File: config.mk
export PLATFORM = ihp-sg13g2
export DESIGN_NAME = srv32_dmem_arbiter
export DESIGN_NICKNAME = d
export VERILOG_FILES = /design/src/rtl/srv32_pkg.sv /design/src/rtl/srv32_arb_chan.sv /design/src/rtl/srv32_dmem_arbiter.sv
export SDC_FILE = /design/constraint.sdc
export NUM_CORES = 1
export LEC_CHECK = 0
export ABC_AREA = 1
export BUFFER_PORTS_ARGS = -buffer_cell sg13g2_buf_2
export CELL_PAD_IN_SITES_DETAIL_PLACEMENT = 2
export CELL_PAD_IN_SITES_GLOBAL_PLACEMENT = 2
export CORE_ASPECT_RATIO = 1.4
export CORE_UTILIZATION = 17
export CTS_BUF_LIST = sg13g2_buf_8
export CTS_CLUSTER_DIAMETER = 30
export DETAILED_ROUTE_END_ITERATION = 10
export PLACE_DENSITY = 0.91
export SLEW_MARGIN = 20
export SYNTH_ARGS = -nofsm -noshare
export SYNTH_HDL_FRONTEND = slang
export SYNTH_SLANG_ARGS = --single-unit
File: constraint.sdc
create_clock -name clk -period 1.6 [get_ports clk]
set_clock_uncertainty 0.05 [all_clocks]
set_input_delay 0 -clock clk [delete_from_list [all_inputs] [get_ports clk]]
set_output_delay 0 -clock clk [all_outputs]
set_load 0.05 [all_outputs]
File: src/rtl/srv32_pkg.sv
// Shared types for the srv32 data-memory arbiter.
//   req_id_e   : requester identity (core / XIF coprocessor)
//   wr_state_e : write-channel arbitration state
//   rd_state_e : read-channel arbitration state
// Both state enums share one encoding so a single channel FSM serves either.
package srv32_pkg;

    typedef enum logic {
        REQ_CORE = 1'b0,
        REQ_XIF  = 1'b1
    } req_id_e;

    typedef enum logic [1:0] {
        W_IDLE = 2'd0,
        W_C    = 2'd1,
        W_X    = 2'd2
    } wr_state_e;

    typedef enum logic [1:0] {
        R_IDLE = 2'd0,
        R_C    = 2'd1,
        R_X    = 2'd2
    } rd_state_e;

endpackage

File: src/rtl/srv32_arb_chan.sv
// One arbitration channel (used for both the write and the read channel).
// Decides the owner combinationally, locks it until acceptance, and picks
// the follow-on owner after an accepted transfer.
//
// Macro DMEM_ARB_RR_EN: defined -> round-robin tie break with a per-channel
// pointer; undefined -> fixed priority, core wins ties.
//
// Ports:
//   clk, rst_n  : clock, async active-low reset
//   req_c_i     : core request on this channel
//   req_x_i     : XIF request on this channel
//   mvalid_i    : memory-side valid (acceptance when an owner exists)
//   active_o    : an owner exists this cycle (drives m_*ready)
//   owner_o     : current owner, meaningful only while active_o
//
// state | meaning
// ------+---------------------------------------------
// IDLE  | no lock; arbitrate among current requests
// C     | core holds the channel until its transfer is accepted
// X     | XIF holds the channel until its transfer is accepted
module srv32_arb_chan
    import srv32_pkg::*;
(
    input  logic    clk,
    input  logic    rst_n,
    input  logic    req_c_i,
    input  logic    req_x_i,
    input  logic    mvalid_i,
    output logic    active_o,
    output req_id_e owner_o
);

    // Read-channel states mirror these encodings (R_IDLE/R_C/R_X).
    localparam logic [1:0] ST_IDLE = W_IDLE;
    localparam logic [1:0] ST_C    = W_C;
    localparam logic [1:0] ST_X    = W_X;

    logic [1:0] state_q, state_d;
    logic       accept;
    logic       other_pend;
    logic       tie_x;
    logic       other_wins;
    req_id_e    other_id;

    assign accept     = active_o & mvalid_i;
    assign other_id   = (owner_o == REQ_CORE) ? REQ_XIF : REQ_CORE;
    assign other_pend = (owner_o == REQ_CORE) ? req_x_i : req_c_i;

`ifdef DMEM_ARB_RR_EN
    req_id_e ptr_q, ptr_d;

    always_ff @(posedge clk or negedge rst_n) begin
        if (!rst_n) ptr_q <= REQ_CORE;
        else        ptr_q <= ptr_d;
    end

    assign ptr_d      = accept ? other_id : ptr_q;
    assign tie_x      = (ptr_q == REQ_XIF);
    // The pointer always moves to the loser, so a pending loser wins next.
    assign other_wins = 1'b1;
`else
    assign tie_x      = 1'b0;
    assign other_wins = (owner_o == REQ_XIF);
`endif

    always_ff @(posedge clk or negedge rst_n) begin
        if (!rst_n) state_q <= ST_IDLE;
        else        state_q <= state_d;
    end

    always_comb begin
        state_d = ST_IDLE;
        if (accept) begin
            if (other_pend && other_wins)
                state_d = (other_id == REQ_XIF) ? ST_X : ST_C;
        end else if (active_o) begin
            state_d = (owner_o == REQ_XIF) ? ST_X : ST_C;
        end
    end

    // A locked owner that dropped its request behaves as IDLE: no transfer,
    // arbitration falls through to the current requests.
    always_comb begin
        active_o = 1'b0;
        owner_o  = REQ_CORE;
        if (rst_n) begin
            if (state_q == ST_C && req_c_i) begin
                active_o = 1'b1;
                owner_o  = REQ_CORE;
            end else if (state_q == ST_X && req_x_i) begin
                active_o = 1'b1;
                owner_o  = REQ_XIF;
            end else if (req_c_i && req_x_i) begin
                active_o = 1'b1;
                owner_o  = tie_x ? REQ_XIF : REQ_CORE;
            end else if (req_c_i) begin
                active_o = 1'b1;
                owner_o  = REQ_CORE;
            end else if (req_x_i) begin
                active_o = 1'b1;
                owner_o  = REQ_XIF;
            end
        end
    end

endmodule

File: src/rtl/srv32_dmem_arbiter.sv
// Data-memory arbiter between the srv32 core (c_*) and the XIF coprocessor
// (x_*). Write and read channels are arbitrated independently; read data
// returns one cycle after acceptance to the owner captured at acceptance.
//
// Macro DMEM_ARB_RR_EN: round-robin tie break when defined, fixed core
// priority otherwise (applied inside srv32_arb_chan).
//
// Ports: clk, resetb (async active-low); per requester n in {c,x}:
//   n_wready/n_waddr/n_wdata/n_wstrb in, n_wvalid out,
//   n_rready/n_raddr in, n_rvalid/n_rresp/n_rdata out;
// memory side: m_wready/m_waddr/m_wdata/m_wstrb out, m_wvalid in,
//   m_rready/m_raddr out, m_rvalid/m_rresp/m_rdata in.
module srv32_dmem_arbiter
    import srv32_pkg::*;
#(
    parameter int AW = 32,
    parameter int DW = 32
) (
    input  logic            clk,
    input  logic            resetb,
    input  logic            c_wready,
    input  logic [AW-1:0]   c_waddr,
    input  logic [DW-1:0]   c_wdata,
    input  logic [DW/8-1:0] c_wstrb,
    output logic            c_wvalid,
    input  logic            c_rready,
    input  logic [AW-1:0]   c_raddr,
    output logic            c_rvalid,
    output logic            c_rresp,
    output logic [DW-1:0]   c_rdata,
    input  logic            x_wready,
    input  logic [AW-1:0]   x_waddr,
    input  logic [DW-1:0]   x_wdata,
    input  logic [DW/8-1:0] x_wstrb,
    output logic            x_wvalid,
    input  logic            x_rready,
    input  logic [AW-1:0]   x_raddr,
    output logic            x_rvalid,
    output logic            x_rresp,
    output logic [DW-1:0]   x_rdata,
    output logic            m_wready,
    input  logic            m_wvalid,
    output logic [AW-1:0]   m_waddr,
    output logic [DW-1:0]   m_wdata,
    output logic [DW/8-1:0] m_wstrb,
    output logic            m_rready,
    input  logic            m_rvalid,
    output logic [AW-1:0]   m_raddr,
    input  logic            m_rresp,
    input  logic [DW-1:0]   m_rdata
);

    logic    w_act, r_act;
    req_id_e w_owner, r_owner;
    logic    rd_pend_q, rd_pend_d;
    req_id_e rd_owner_q, rd_owner_d;
    logic    ret_c, ret_x;

    srv32_arb_chan u_wr_chan (
        .clk      (clk),
        .rst_n    (resetb),
        .req_c_i  (c_wready),
        .req_x_i  (x_wready),
        .mvalid_i (m_wvalid),
        .active_o (w_act),
        .owner_o  (w_owner)
    );

    srv32_arb_chan u_rd_chan (
        .clk      (clk),
        .rst_n    (resetb),
        .req_c_i  (c_rready),
        .req_x_i  (x_rready),
        .mvalid_i (m_rvalid),
        .active_o (r_act),
        .owner_o  (r_owner)
    );

    // Idle channels drive zero on the memory side rather than a stale mux.
    assign m_wready = w_act;
    assign m_waddr  = !w_act ? '0 : (w_owner == REQ_XIF) ? x_waddr : c_waddr;
    assign m_wdata  = !w_act ? '0 : (w_owner == REQ_XIF) ? x_wdata : c_wdata;
    assign m_wstrb  = !w_act ? '0 : (w_owner == REQ_XIF) ? x_wstrb : c_wstrb;
    assign c_wvalid = w_act & m_wvalid & (w_owner == REQ_CORE);
    assign x_wvalid = w_act & m_wvalid & (w_owner == REQ_XIF);

    assign m_rready = r_act;
    assign m_raddr  = !r_act ? '0 : (r_owner == REQ_XIF) ? x_raddr : c_raddr;
    assign c_rvalid = r_act & m_rvalid & (r_owner == REQ_CORE);
    assign x_rvalid = r_act & m_rvalid & (r_owner == REQ_XIF);

    assign rd_pend_d  = r_act & m_rvalid;
    assign rd_owner_d = rd_pend_d ? r_owner : rd_owner_q;

    always_ff @(posedge clk or negedge resetb) begin
        if (!resetb) begin
            rd_pend_q  <= 1'b0;
            rd_owner_q <= REQ_CORE;
        end else begin
            rd_pend_q  <= rd_pend_d;
            rd_owner_q <= rd_owner_d;
        end
    end

    assign ret_c   = rd_pend_q & (rd_owner_q == REQ_CORE);
    assign ret_x   = rd_pend_q & (rd_owner_q == REQ_XIF);
    assign c_rresp = ret_c & m_rresp;
    assign x_rresp = ret_x & m_rresp;
    assign c_rdata = ret_c ? m_rdata : '0;
    assign x_rdata = ret_x ? m_rdata : '0;

endmodule

### Yosys cells after proc, flatten, opt, wreduce, memory -nomap -nowiden

Index checks and enable logic that the tools add are counted.

| storage, ports and cells | value |
|---|---|
| word-level logic and storage cells | 73 |
| input port bits | 241 |
| bits in registers | 6 |

| cells by class | value |
|---|---|
| multiplexer cells | 44 |
| equality and inequality tests | 4 |
| reduce and logical (&&, ||, !) cells | 8 |
| bitwise gates (word level) | 13 |

Operator list:

| cell | number |
|---|---|
| 32-bit 2-to-1 mux | 8 |
| 1-bit 2-to-1 mux | 24 |
| 2-bit 2-to-1 mux | 10 |
| 1-bit AND | 10 |
| 1-bit logical AND | 8 |
| 4-bit 2-to-1 mux | 2 |
| 2-bit by 1-bit == test with 1-bit output, second input constant | 2 |
| 2-bit == test, second input constant | 2 |
| 1-bit NOT | 3 |

### Longest topological paths before layout

Gate-level depths: netlist of run 1.

| depth | value |
|---|---|
| depth in word-level cells | 10 |
| gate-level depth with buffers | 9 |

### Hierarchy

Synthesis of run 1 repeated with hierarchy kept, for this count alone.

| unflattened totals | value |
|---|---|
| cell total of the unflattened synthesis | 795 |
| area, all modules | 6,540.9 sq um |

By module, submodules not included:

| module | times used | sequential area each (sq um) | area an instance (sq um) | cells an instance |
|---|---|---|---|---|
| srv32_dmem_arbiter | 1 | 98.0 | 6,054.7 | 757 |
| srv32_arb_chan | 2 | 98.0 | 243.1 | 19 |

### Worst setup path before layout of run 1

No wires, ideal clock.

| timing | value |
|---|---|
| path kind | register -> register |
| start point | register u_wr_chan.state_q[0] |
| end point | register u_wr_chan.state_q[0] |
| path slack | 607 ps |
| cell stages (with the launch flop) | 10 |
| path buffers | 2 |
| data arrival time | 826 ps |
| period minus slack after synthesis | 993 ps |
| cell sequence | dfrbpq_1 > inv_2 > nand2_2 > nand2_2 > buf_8 > nand2_2 > buf_16 > nor2_2 > nand2_2 > nand2_1 |

| between the ends | value |
|---|---|
| cells in the longest elaborated chain, start to end | 9 |
| elaborated cells between the ends (all ways) | 18 |
| classes of those cells | eq/ne: 2; mux: 12; bitwise: 1; reduce/logical: 3 |

RTL lines:

| what | RTL line | source |
|---|---|---|
| start, declared | srv32_arb_chan.sv:38 | `logic [1:0] state_q, state_d;` |
| start signal, assigned | srv32_arb_chan.sv:68 | `else state_q <= state_d;` |
| 2-bit == test | srv32_arb_chan.sv:90 | `end else if (state_q == ST_X && req_x_i) begin` |
| 1-bit logical AND | srv32_arb_chan.sv:90 |  |
| 1-bit 2-to-1 mux | srv32_arb_chan.sv:90 |  |
| 1-bit 2-to-1 mux | srv32_arb_chan.sv:87 | `if (state_q == ST_C && req_c_i) begin` |
| 1-bit 2-to-1 mux | srv32_arb_chan.sv:86 | `if (rst_n) begin` |
| 1-bit 2-to-1 mux | srv32_arb_chan.sv:47 | `assign other_pend = (owner_o == REQ_CORE) ? req_x_i : req_c_i;` |
| 1-bit logical AND | srv32_arb_chan.sv:74 | `if (other_pend && other_wins)` |
| 2-bit 2-to-1 mux | srv32_arb_chan.sv:74 |  |
| 2-bit 2-to-1 mux (*) | srv32_arb_chan.sv:73 | `if (accept) begin` |
| via u_wr_chan.state_d[0] | srv32_arb_chan.sv:38 |  |

Mark *: on every way through the listed nets, which the timed path passes. The rest lies on a longest branch.
A chain may end at the register's enable or synchronous reset.

### Worst setup path in the final report of run 1

| timing | value |
|---|---|
| start point | register u_wr_chan.state_q[0] |
| end point | output port m_wdata[23] |

| between the ends | value |
|---|---|
| cells in the longest elaborated chain, start to end | 7 |
| elaborated cells between the ends (all ways) | 12 |
| classes of those cells | eq/ne: 2; mux: 8; reduce/logical: 2 |

RTL lines:

| what | RTL line | source |
|---|---|---|
| 2-bit == test | srv32_arb_chan.sv:90 |  |
| 1-bit logical AND | srv32_arb_chan.sv:90 |  |
| 1-bit 2-to-1 mux | srv32_arb_chan.sv:90 |  |
| 1-bit 2-to-1 mux | srv32_arb_chan.sv:87 |  |
| 1-bit 2-to-1 mux | srv32_arb_chan.sv:86 |  |
| 32-bit 2-to-1 mux | srv32_dmem_arbiter.sv:82 | `assign m_wdata = !w_act ? '0 : (w_owner == REQ_XIF) ? x_wdata : c_wdata;` |
| 32-bit 2-to-1 mux (*) | srv32_dmem_arbiter.sv:82 |  |
| end, declared | srv32_dmem_arbiter.sv:44 | `output logic [DW-1:0] m_wdata,` |

Every way passes the cells marked *; elsewhere a longest branch is shown, timed or not.

==> impl_metrics.csv, run 1 <==
group,metric,value,unit
critical_path,path_cells,"inv_2 -> nand2_2 -> a21oi_2 -> buf_1 -> buf_1 -> nand2_1 -> nand2_1 -> buf_2",
sta,finalSetupViolations,0,
place,dp.final_hpwl,28500,um
layout,syn_to_final_growth,63.4,%
detailed_routing,drt_first_pass_iters,4,
sta,slew_viol_final,0,
sta,holdWs,0.0364,ns
synthesis,netlist_instances,617,
critical_path,crit_path_top_delay_cell,"buf_1",
pwr,leakage,1400,nW
place,gp_congestion,0.592,
floorplanning,die_h,246,um
detailed_routing,wl,30800,um
floorplanning,design.die.area,0.0457,mm2
sta,setup_ws,0.302,ns
detailed_routing,ant_nets,0,
cts,clk_latency,0.12,ns
detailed_routing,remaining_drc_errors,0,
cts,cts_max_level,1,
detailed_routing,wire_per_inst,29.0,um
critical_path,cp-end-kind,"output port",
layout,finalNonFillerCells,1062,
synthesis,synth_cell_types,20,
pwr,p_clk_frac,0.115,
floorplanning,io_pins,413,
layout,n_antenna_cell,0,
place,io_buffers,412,
detailed_routing,viasPerCell,4.69,
cts,clock_path_buffers,2,
sta,tightestPinTransition,0.252,ns
detailed_routing,drt-initial-drc-count,208,
cts,path_clk_slew,0.02,ns
global_route,antenna_found_initial,0,
layout,layout-drive-gt1-share,0.411,
run_status,status,"complete, no violations",
sta,rsz0062_at_grt,"false",
synthesis,synth_seq_area_share,0.0543,
floorplanning,start_util,0.173,
synthesis,synth_area,0.00541,mm2
critical_path,crit_arrival,1.25,ns
layout,final_util,0.283,
global_route,gr-total-overflow,0,
place,dp_cells,1055,
critical_path,cp_top_family,"buffers and inverters",
critical_path,start_kind,"flip-flop",
critical_path,crit_required,1.55,ns
place,placed_cell_area,0.00873,mm2
global_route,grt_pass1_wl,43600,um
cts,cts.sinks,6,
sta,layout_min_cycle_time,1.30,ns
synthesis,ys_seq_elements,6,
sta,tns,0,ns
pwr,sw_frac_of_total,0.522,
synthesis,synth_fp_nets,858,
pwr,internal_power,0.771,mW
floorplanning,n_tap_cell,0,
critical_path,cp_num_buf_inv,4,
floorplanning,core_area,0.0312,mm2
min_path,hp-class,"input port to flip-flop",
sta,drv_fanout,0,
pwr,p_per_area,183,mW/mm2
cts,cts_tree,"built",
pwr,seqPwrFrac,0.135,
global_route,grt_usage,0.0850,
floorplanning,die_x,186,um
sta,fmax,0.771,GHz
layout,postLayoutCellArea,0.00885,mm2
cts,numCtsBuffers,3,
global_route,grt_max_degree,9,
sta,slew_headroom,0.900,
critical_path,path_max_fanout,8,
pwr,design_power_total,1.62,mW
critical_path,critical-path-max-stage-delay,0.21,ns
critical_path,crit_type,"flip-flop to output port",
place,dpl_worst_slack,0.0448,ns
global_route,grt_pass1_vias,5368,
job,maxCapViolCount,0,
floorplanning,num_rows,55,
cts,cts_root_buf,"buf_8",
sta,finalHoldViolCount,0,
detailed_routing,vias,4983,
synthesis,avgSynthCellArea,8.77,um2
layout,fill_cells,2567,
synthesis,ys_warn_count,1,
pwr,power_switching,0.845,mW
pwr,pwr-share-comb,0.750,
sta,finalCritPeriodShare,0.811,
pwr,irDropWorstVdd,3.02,mV
layout,num-nets-final,1305,
## sequential cells by signal, summed over array words and instances, names as in the netlist
signal and cells:
u_rd_chan.state_q 2, rd_pend_q 1, rd_owner_q 1, u_wr_chan.state_q 2
## cells in the final DEF (no fill, tap or decap), types with 2 or more instances in the layout
cell type | synthesis | routed
nand3_1 | 72 | 72
inv_1 | 120 | 120
nand2_1 | 188 | 188
nor2_2 | 4 | 4
buf_2 | 8 | 416
buf_1 | 3 | 66
nor2b_1 | 32 | 32
buf_8 | 13 | 5
nor2_1 | 135 | 135
a21oi_1 | 2 | 2
nand2_2 | 8 | 8
inv_4 | 2 | 2
dfrbpq_1 | 6 | 6
## cells by family after synthesis
family / after synthesis / synth area share
buffers and inverters: 166 / 0.302
flip-flops: 6 / 0.0543
AND/OR/NAND/NOR: 441 / 0.636
AO/OA/AOI/OAI: 4 / 0.00771
## power groups by stage
stage	Combinational (mW)	Sequential [mW]	Clock, mW
floorplan	0.790	0.219	0
global placement	1.18	0.219	0
detailed placement	1.22	0.219	0
CTS	1.22	0.218	0.193
global route	1.30	0.218	0.199
finish	1.21	0.218	0.187
## layout make-up
| type | instances | area, um2 | share of cell area |
|---|---|---|---|
| Clock buffer | 3 | 70.8 | 0.00800 |
| Inverter | 123 | 682 | 0.0771 |
| Multi-Input combinational cell | 445 | 3480 | 0.394 |
| Sequential cell | 6 | 294 | 0.0332 |
| Timing Repair Buffer | 485 | 4320 | 0.488 |
## worst min-delay path: stages
cell and delay [ns]:
buf_2 0.07, nand2_2 0.04, a21oi_1 0.06
## path summary, 6_finish.rpt
| kind | from | to | slack, ns | cells after the start |
|---|---|---|---|---|
| min reg2reg | rd_owner_q | rd_owner_q | 0.26 | 2 |
| min in group asynchronous | resetb | u_wr_chan.state_q[0] | 0.06 | 1 |
| max reg2reg | u_rd_chan.state_q[0] | u_rd_chan.state_q[0] | 0.57 | 8 |
| max | u_wr_chan.state_q[0] | m_wdata[23] | 0.30 | 8 |
| max in group asynchronous | resetb | u_rd_chan.state_q[0] | 1.24 | 2 |
| min | m_rvalid | rd_owner_q | 0.04 | 3 |
## routing by layer
metal,GRT usage,wire (um),vias to the layer above
Metal4,0.00152,703,0
Metal1,-,-,2662
Metal5,0,0,-
Metal2,0.230,17900,2240
Metal3,0.119,12200,81
## synth_stat cells
master | n | share of area
nor2b_1 | 32 | 0.054
nand2_2 | 8 | 0.016
inv_4 | 2 | 0.0040
buf_16 | 9 | 0.075
nand3_1 | 72 | 0.12
nor3_1 | 1 | 0.0017
nor2_2 | 4 | 0.0080
and3_1 | 1 | 0.0023
buf_8 | 13 | 0.057
a21oi_1 | 2 | 0.0034
buf_2 | 8 | 0.013
buf_4 | 10 | 0.027
a21oi_2 | 1 | 0.0027
o21ai_1 | 1 | 0.0017
nor2_1 | 135 | 0.18
buf_1 | 3 | 0.0040
inv_2 | 1 | 0.0013
dfrbpq_1 | 6 | 0.054
nand2_1 | 188 | 0.25
inv_1 | 120 | 0.12
## what timing repair did
item,4_1_cts,5_1_grt
setup buffers,0,3
hold buffers,1,0
resized for setup,0,0
setup endpoints to repair,0,7
endpoints found under the hold margin,1,0
(Power assumes the default switching activity.)
==> run 2: changes to the inputs <==
CORE_UTILIZATION = 16   (was 17)
PLACE_DENSITY = 0.86   (was 0.91)
clock period = 1.2 ns   (was 1.6 ns; I/O delays follow)
==> run 2 against run 1 <==
Largest power group unchanged. Setup slack worse by 0.26 ns. Combinational power is 37% higher. The run now ends with negative hold slack unresolved. Highest routed layer unchanged. Sequential share of layout area shrank 0.090 points.
==> impl_metrics.csv, run 2 (same netlist as run 1, synthesis figures left out) <==
group,metric,value,unit
run_status,status,"complete, but fails checks",
run_status,violations,"negative hold slack",
layout,top_regs,"u_rd_chan.state_q: 2 flops, u_wr_chan.state_q: 2 flops",
floorplanning,die_x,190,um
floorplanning,n_tap_cell,0,
place,dpl_worst_slack,0.0624,ns
floorplanning,start_util,0.162,
detailed_routing,wl,30500,um
sta,drv_fanout,0,
sta,rsz0062_at_grt,"true",
cts,cts_max_level,1,
cts,cts_root_buf,"buf_8",
critical_path,cp_num_buf_inv,4,
critical_path,crit_arrival,1.11,ns
critical_path,critical-path-max-stage-delay,0.17,ns
critical_path,start_kind,"flip-flop",
cts,clock_path_buffers,2,
global_route,grt_pass1_vias,5260,
layout,num-nets-final,1308,
global_route,grt_pass1_wl,42900,um
global_route,grt_max_degree,9,
cts,cts.sinks,6,
critical_path,path_cells,"inv_2 -> nand2_2 -> a21oi_2 -> buf_8 -> buf_1 -> nand2_1 -> nand2_1 -> buf_2",
sta,slew_headroom,0.921,
layout,syn_to_final_growth,68.0,%
min_path,hp-class,"input port to flip-flop",
pwr,leakage,1520,nW
floorplanning,num_rows,57,
sta,slew_viol_final,0,
pwr,p_per_area,240,mW/mm2
layout,n_antenna_cell,0,
floorplanning,die_h,253,um
sta,finalCritPeriodShare,0.963,
sta,tightestPinTransition,0.198,ns
min_path,holdPathStages,2,
floorplanning,design.die.area,0.0481,mm2
sta,fmax,0.865,GHz
layout,layout_commonest_cell,"buf_2",
detailed_routing,remaining_drc_errors,0,
global_route,gr-total-overflow,0,
detailed_routing,drt_first_pass_iters,4,
cts,cts_tree,"built",
sta,setup_ws,0.0442,ns
floorplanning,io_pins,413,
detailed_routing,viasPerCell,4.62,
critical_path,crit_type,"flip-flop to output port",
sta,holdWs,-0.00939,ns
pwr,design_power_total,2.19,mW
detailed_routing,wire_per_inst,28.6,um
place,placed_cell_area,0.00886,mm2
detailed_routing,drt-initial-drc-count,187,
cts,clk_latency,0.12,ns
critical_path,cp.depth,8,
place,gp_congestion,0.579,
sta,tns,0,ns
cts,numCtsBuffers,3,
pwr,irDropWorstVdd,3.47,mV
sta,finalSetupViolations,0,
critical_path,path_max_fanout,6,
cts,ctsHoldBuffers,0,
critical_path,cp-end-kind,"output port",
floorplanning,core_area,0.0334,mm2
place,dp.final_hpwl,27900,um
critical_path,crit_required,1.15,ns
critical_path,reg2reg_depth,9,
critical_path,rrSetupSlack,0.24,ns
critical_path,crit_path_top_delay_cell,"dfrbpq_1",
place,io_buffers,412,
sta,finalHoldViolCount,1,
global_route,grt_usage,0.0794,
critical_path,cp_top_family,"buffers and inverters",
critical_path,cpMostUsedCell,"nand2_1",
layout,postLayoutCellArea,0.00909,mm2
layout,layout_common_cells,"418 x buf_2, 188 x nand2_1, 135 x nor2_1",
cts,path_clk_slew,0.02,ns
layout,layout-drive-gt1-share,0.434,
detailed_routing,vias,4915,
detailed_routing,ant_nets,0,
sta,layout_min_cycle_time,1.16,ns
global_route,antenna_found_initial,0,
job,maxCapViolCount,0,
-- run 2: final cells by class --
cell class | count | area [um2]
Fill cell | 2725 | 24300
Timing Repair Buffer | 488 | 4560
Multi-Input combinational cell | 445 | 3480
Inverter | 123 | 682
Sequential cell | 6 | 294
Clock buffer | 3 | 70.8
-- run 2: power breakdown --
part	total, mW	switching [mW]	internal, mW
sequential	0.290	0.00342	0.287
combinational	1.66	1.06	0.596
clock	0.239	0.0549	0.183
total	2.19	1.12	1.07
-- run 2: path summary, 6_finish.rpt --
path	start	end
min	m_wvalid	u_wr_chan.state_q[1]
max in group asynchronous	resetb	rd_owner_q
max	u_wr_chan.state_q[0]	m_wdata[6]
max reg2reg	u_wr_chan.state_q[0]	u_wr_chan.state_q[0]
min in group asynchronous	resetb	u_wr_chan.state_q[1]
min reg2reg	rd_owner_q	rd_owner_q
-- run 2: stage by stage --
| stage | std cells | hold WS, ns | util |
|---|---|---|---|
| 2_1_floorplan | 617 | 0.00585 | - |
| 3_3_place_gp | 1055 | 0.135 | 0.265 |
| 3_5_place_dp | 1055 | 0.131 | 0.265 |
| 4_1_cts | 1061 | 0.00262 | 0.268 |
| 5_1_grt | 1065 | 0.00771 | 0.272 |
| 6_report | 1065 | -0.00939 | 0.272 |
-- run 2: metal layers --
metal,track usage,wire length (um),vias to the layer above
Metal1,-,-,2676
Metal2,0.212,17900,2187
Metal3,0.113,12200,52
Metal4,0.00336,459,0
Metal5,0,0,-
-- run 2: what timing repair did --
item / in CTS / in global routing
pin swaps: 0 / 1
resized for setup: 0 / 21
setup buffers: 3 / 4
endpoints found under the setup margin: 31 / 58
==> run 3: changes to the inputs <==
BUFFER_PORTS_ARGS = unset   (was -buffer_cell sg13g2_buf_2)
CORE_UTILIZATION = 29   (was 16)
DONT_BUFFER_PORTS = 1   (was unset)
GPL_TIMING_DRIVEN = 0   (was unset)
PLACE_DENSITY = 0.85   (was 0.86)
==> run 3 against run 2 <==
The run ends with negative setup slack unresolved. Cell area down 25%. Non-clock buffer count fell by 391. Combinational power decreased by 15%. Sequential share of layout area grew 1.1 points. Total power down 11%. Sequential power hardly changed. Sequential cell count did not move.
==> impl_metrics.csv, run 3 (same netlist as run 1, synthesis figures left out) <==
group,metric,value,unit
min_path,min_from,"x_rready",
critical_path,rrSetupSlack,0.04,ns
pwr,leakage,746,nW
sta,finalSetupViolations,21,
run_status,violations,"negative setup slack",
floorplanning,num_rows,42,
critical_path,start_kind,"flip-flop",
critical_path,r2r_start,"u_wr_chan.state_q[0]",
global_route,gr-total-overflow,0,
detailed_routing,remaining_drc_errors,0,
critical_path,reg2reg_depth,9,
min_path,hp-class,"input port to flip-flop",
min_path,hold_end,"u_rd_chan.state_q[0]",
sta,layout_min_cycle_time,1.23,ns
layout,syn_to_final_growth,25.3,%
min_path,holdPathStages,4,
cts,clk_latency,0.12,ns
sta,fmax,0.810,GHz
cts,path_clk_slew,0.02,ns
layout,layout_common_cells,"120 x inv_1, 120 x nand2_1, 76 x nand2_2",
cts,cts_root_buf,"buf_8",
layout,num-nets-final,917,
global_route,grt_pass1_vias,3885,
place,gp_congestion,0.677,
layout,top_regs,"u_rd_chan.state_q: 2 flops, u_wr_chan.state_q: 2 flops",
layout,postLayoutCellArea,0.00678,mm2
critical_path,crit_type,"flip-flop to output port",
place,dpl_worst_slack,-0.658,ns
floorplanning,design.die.area,0.0296,mm2
pwr,power_switching,1.07,mW
cts,numCtsBuffers,3,
detailed_routing,wire_per_inst,38.7,um
floorplanning,die_h,197,um
cts,cts_tree,"built",
critical_path,crit_arrival,1.18,ns
floorplanning,io_pins,413,
pwr,irDropWorstVdd,4.15,mV
floorplanning,n_tap_cell,0,
pwr,p_per_area,285,mW/mm2
critical_path,critical-path-max-stage-delay,0.40,ns
critical_path,path_max_fanout,8,
global_route,grt_pass1_wl,34900,um
sta,finalHoldViolCount,0,
pwr,p_clk_frac,0.122,
detailed_routing,vias,3793,
cts,cts.sinks,6,
detailed_routing,viasPerCell,5.63,
critical_path,path_cells,"inv_1 -> nand2_1 -> buf_2 -> buf_1 -> nor2_1",
sta,drv_fanout,0,
sta,slew_headroom,0.796,
detailed_routing,ant_nets,0,
run_status,status,"complete, but fails checks",
layout,multiInputGateArea,0.00398,mm2
critical_path,r2r_end,"u_wr_chan.state_q[0]",
global_route,grt_max_degree,11,
pwr,pwr-share-comb,0.728,
layout,seq_area,294,um2
layout,n_antenna_cell,0,
critical_path,crit_path_top_delay_cell,"nor2_1",
job,maxCapViolCount,0,
pwr,seqPwrFrac,0.150,
detailed_routing,wl,26100,um
detailed_routing,drt-initial-drc-count,177,
cts,cts_max_level,1,
place,io_buffers,0,
cts,clock_path_buffers,2,
critical_path,cp-end-kind,"output port",
critical_path,crit_required,1.15,ns
floorplanning,core_area,0.0183,mm2
pwr,internal_power,0.865,mW
sta,finalCritPeriodShare,1.03,
pwr,sw_frac_of_total,0.553,
place,dp.final_hpwl,22900,um
layout,fill_cells,1395,
global_route,grt_usage,0.106,
sta,tightestPinTransition,0.511,ns
sta,rsz0062_at_grt,"true",
floorplanning,start_util,0.296,
global_route,antenna_found_initial,0,
detailed_routing,drt_first_pass_iters,4,
layout,layout-drive-gt1-share,0.323,
sta,setup_ws,-0.0344,ns
sta,slew_viol_final,0,
floorplanning,die_x,150,um
place,placed_cell_area,0.00567,mm2
## run 3: worst max-delay path by stage
stage	cells after the start	slack, ns	end	from
3_5_place_dp	12	-0.66	m_wstrb[1]	u_wr_chan.state_q[0]
4_1_cts	5	-0.05	c_rdata[8]	rd_owner_q
3_3_place_gp	9	0.14	u_wr_chan.state_q[0]	u_wr_chan.state_q[0]
5_1_grt	5	-0.13	c_rdata[18]	rd_owner_q
6_report	5	-0.03	c_rdata[17]	rd_owner_q
2_1_floorplan	9	0.21	u_wr_chan.state_q[0]	u_wr_chan.state_q[0]
## run 3: power groups by stage
stage | sequential (mW) | clock, mW | combinational (mW)
after floorplan | 0.291 | 0 | 1.05
after global placement | 0.292 | 0 | 1.18
after detailed placement | 0.292 | 0 | 1.25
after CTS | 0.290 | 0.240 | 1.34
after global routing | 0.291 | 0.249 | 1.49
final | 0.290 | 0.236 | 1.41
## run 3: metrics by stage
step	power (mW)	util	setup TNS [ns]	instances	hold slack, ns
after global routing	2.03	0.371	-3.45	674	0.0436
after detailed placement	1.54	0.310	-30.06	653	0.0170
after floorplan	1.34	-	0	617	0.00585
final	1.94	0.371	-0.387	674	0.0112
after CTS	1.87	0.343	-0.749	665	0.0158
after global placement	1.47	0.296	0	617	0.0117
## run 3: repair_timing
action	4_1_cts	5_1_grt
endpoints found under the hold margin	11	0
endpoints found under the setup margin	116	139
cloned	0	0
setup buffers	4	6
hold buffers	7	0
pin swaps	17	31
resized for setup	110	84
## run 3: worst max-delay path, delay by kind of cell (launching register included)
family / cells / cell delay, ns
buffers and inverters: 3 / 0.35
flip-flops: 1 / 0.17
AND/OR/NAND/NOR: 2 / 0.55
## run 3: per-layer routing
metal / GRT usage / wire length (um)
Metal5: 0 / 7
Metal4: 0.000895 / 454
Metal3: 0.161 / 11300
Metal2: 0.274 / 14300
## run 3: layout make-up
type                            count  share of cell area
Timing Repair Buffer               56               0.127
Multi-Input combinational cell    445               0.587
Sequential cell                     6              0.0433
Inverter                          123               0.101
Clock buffer                        3              0.0104
Buffer                             41               0.132
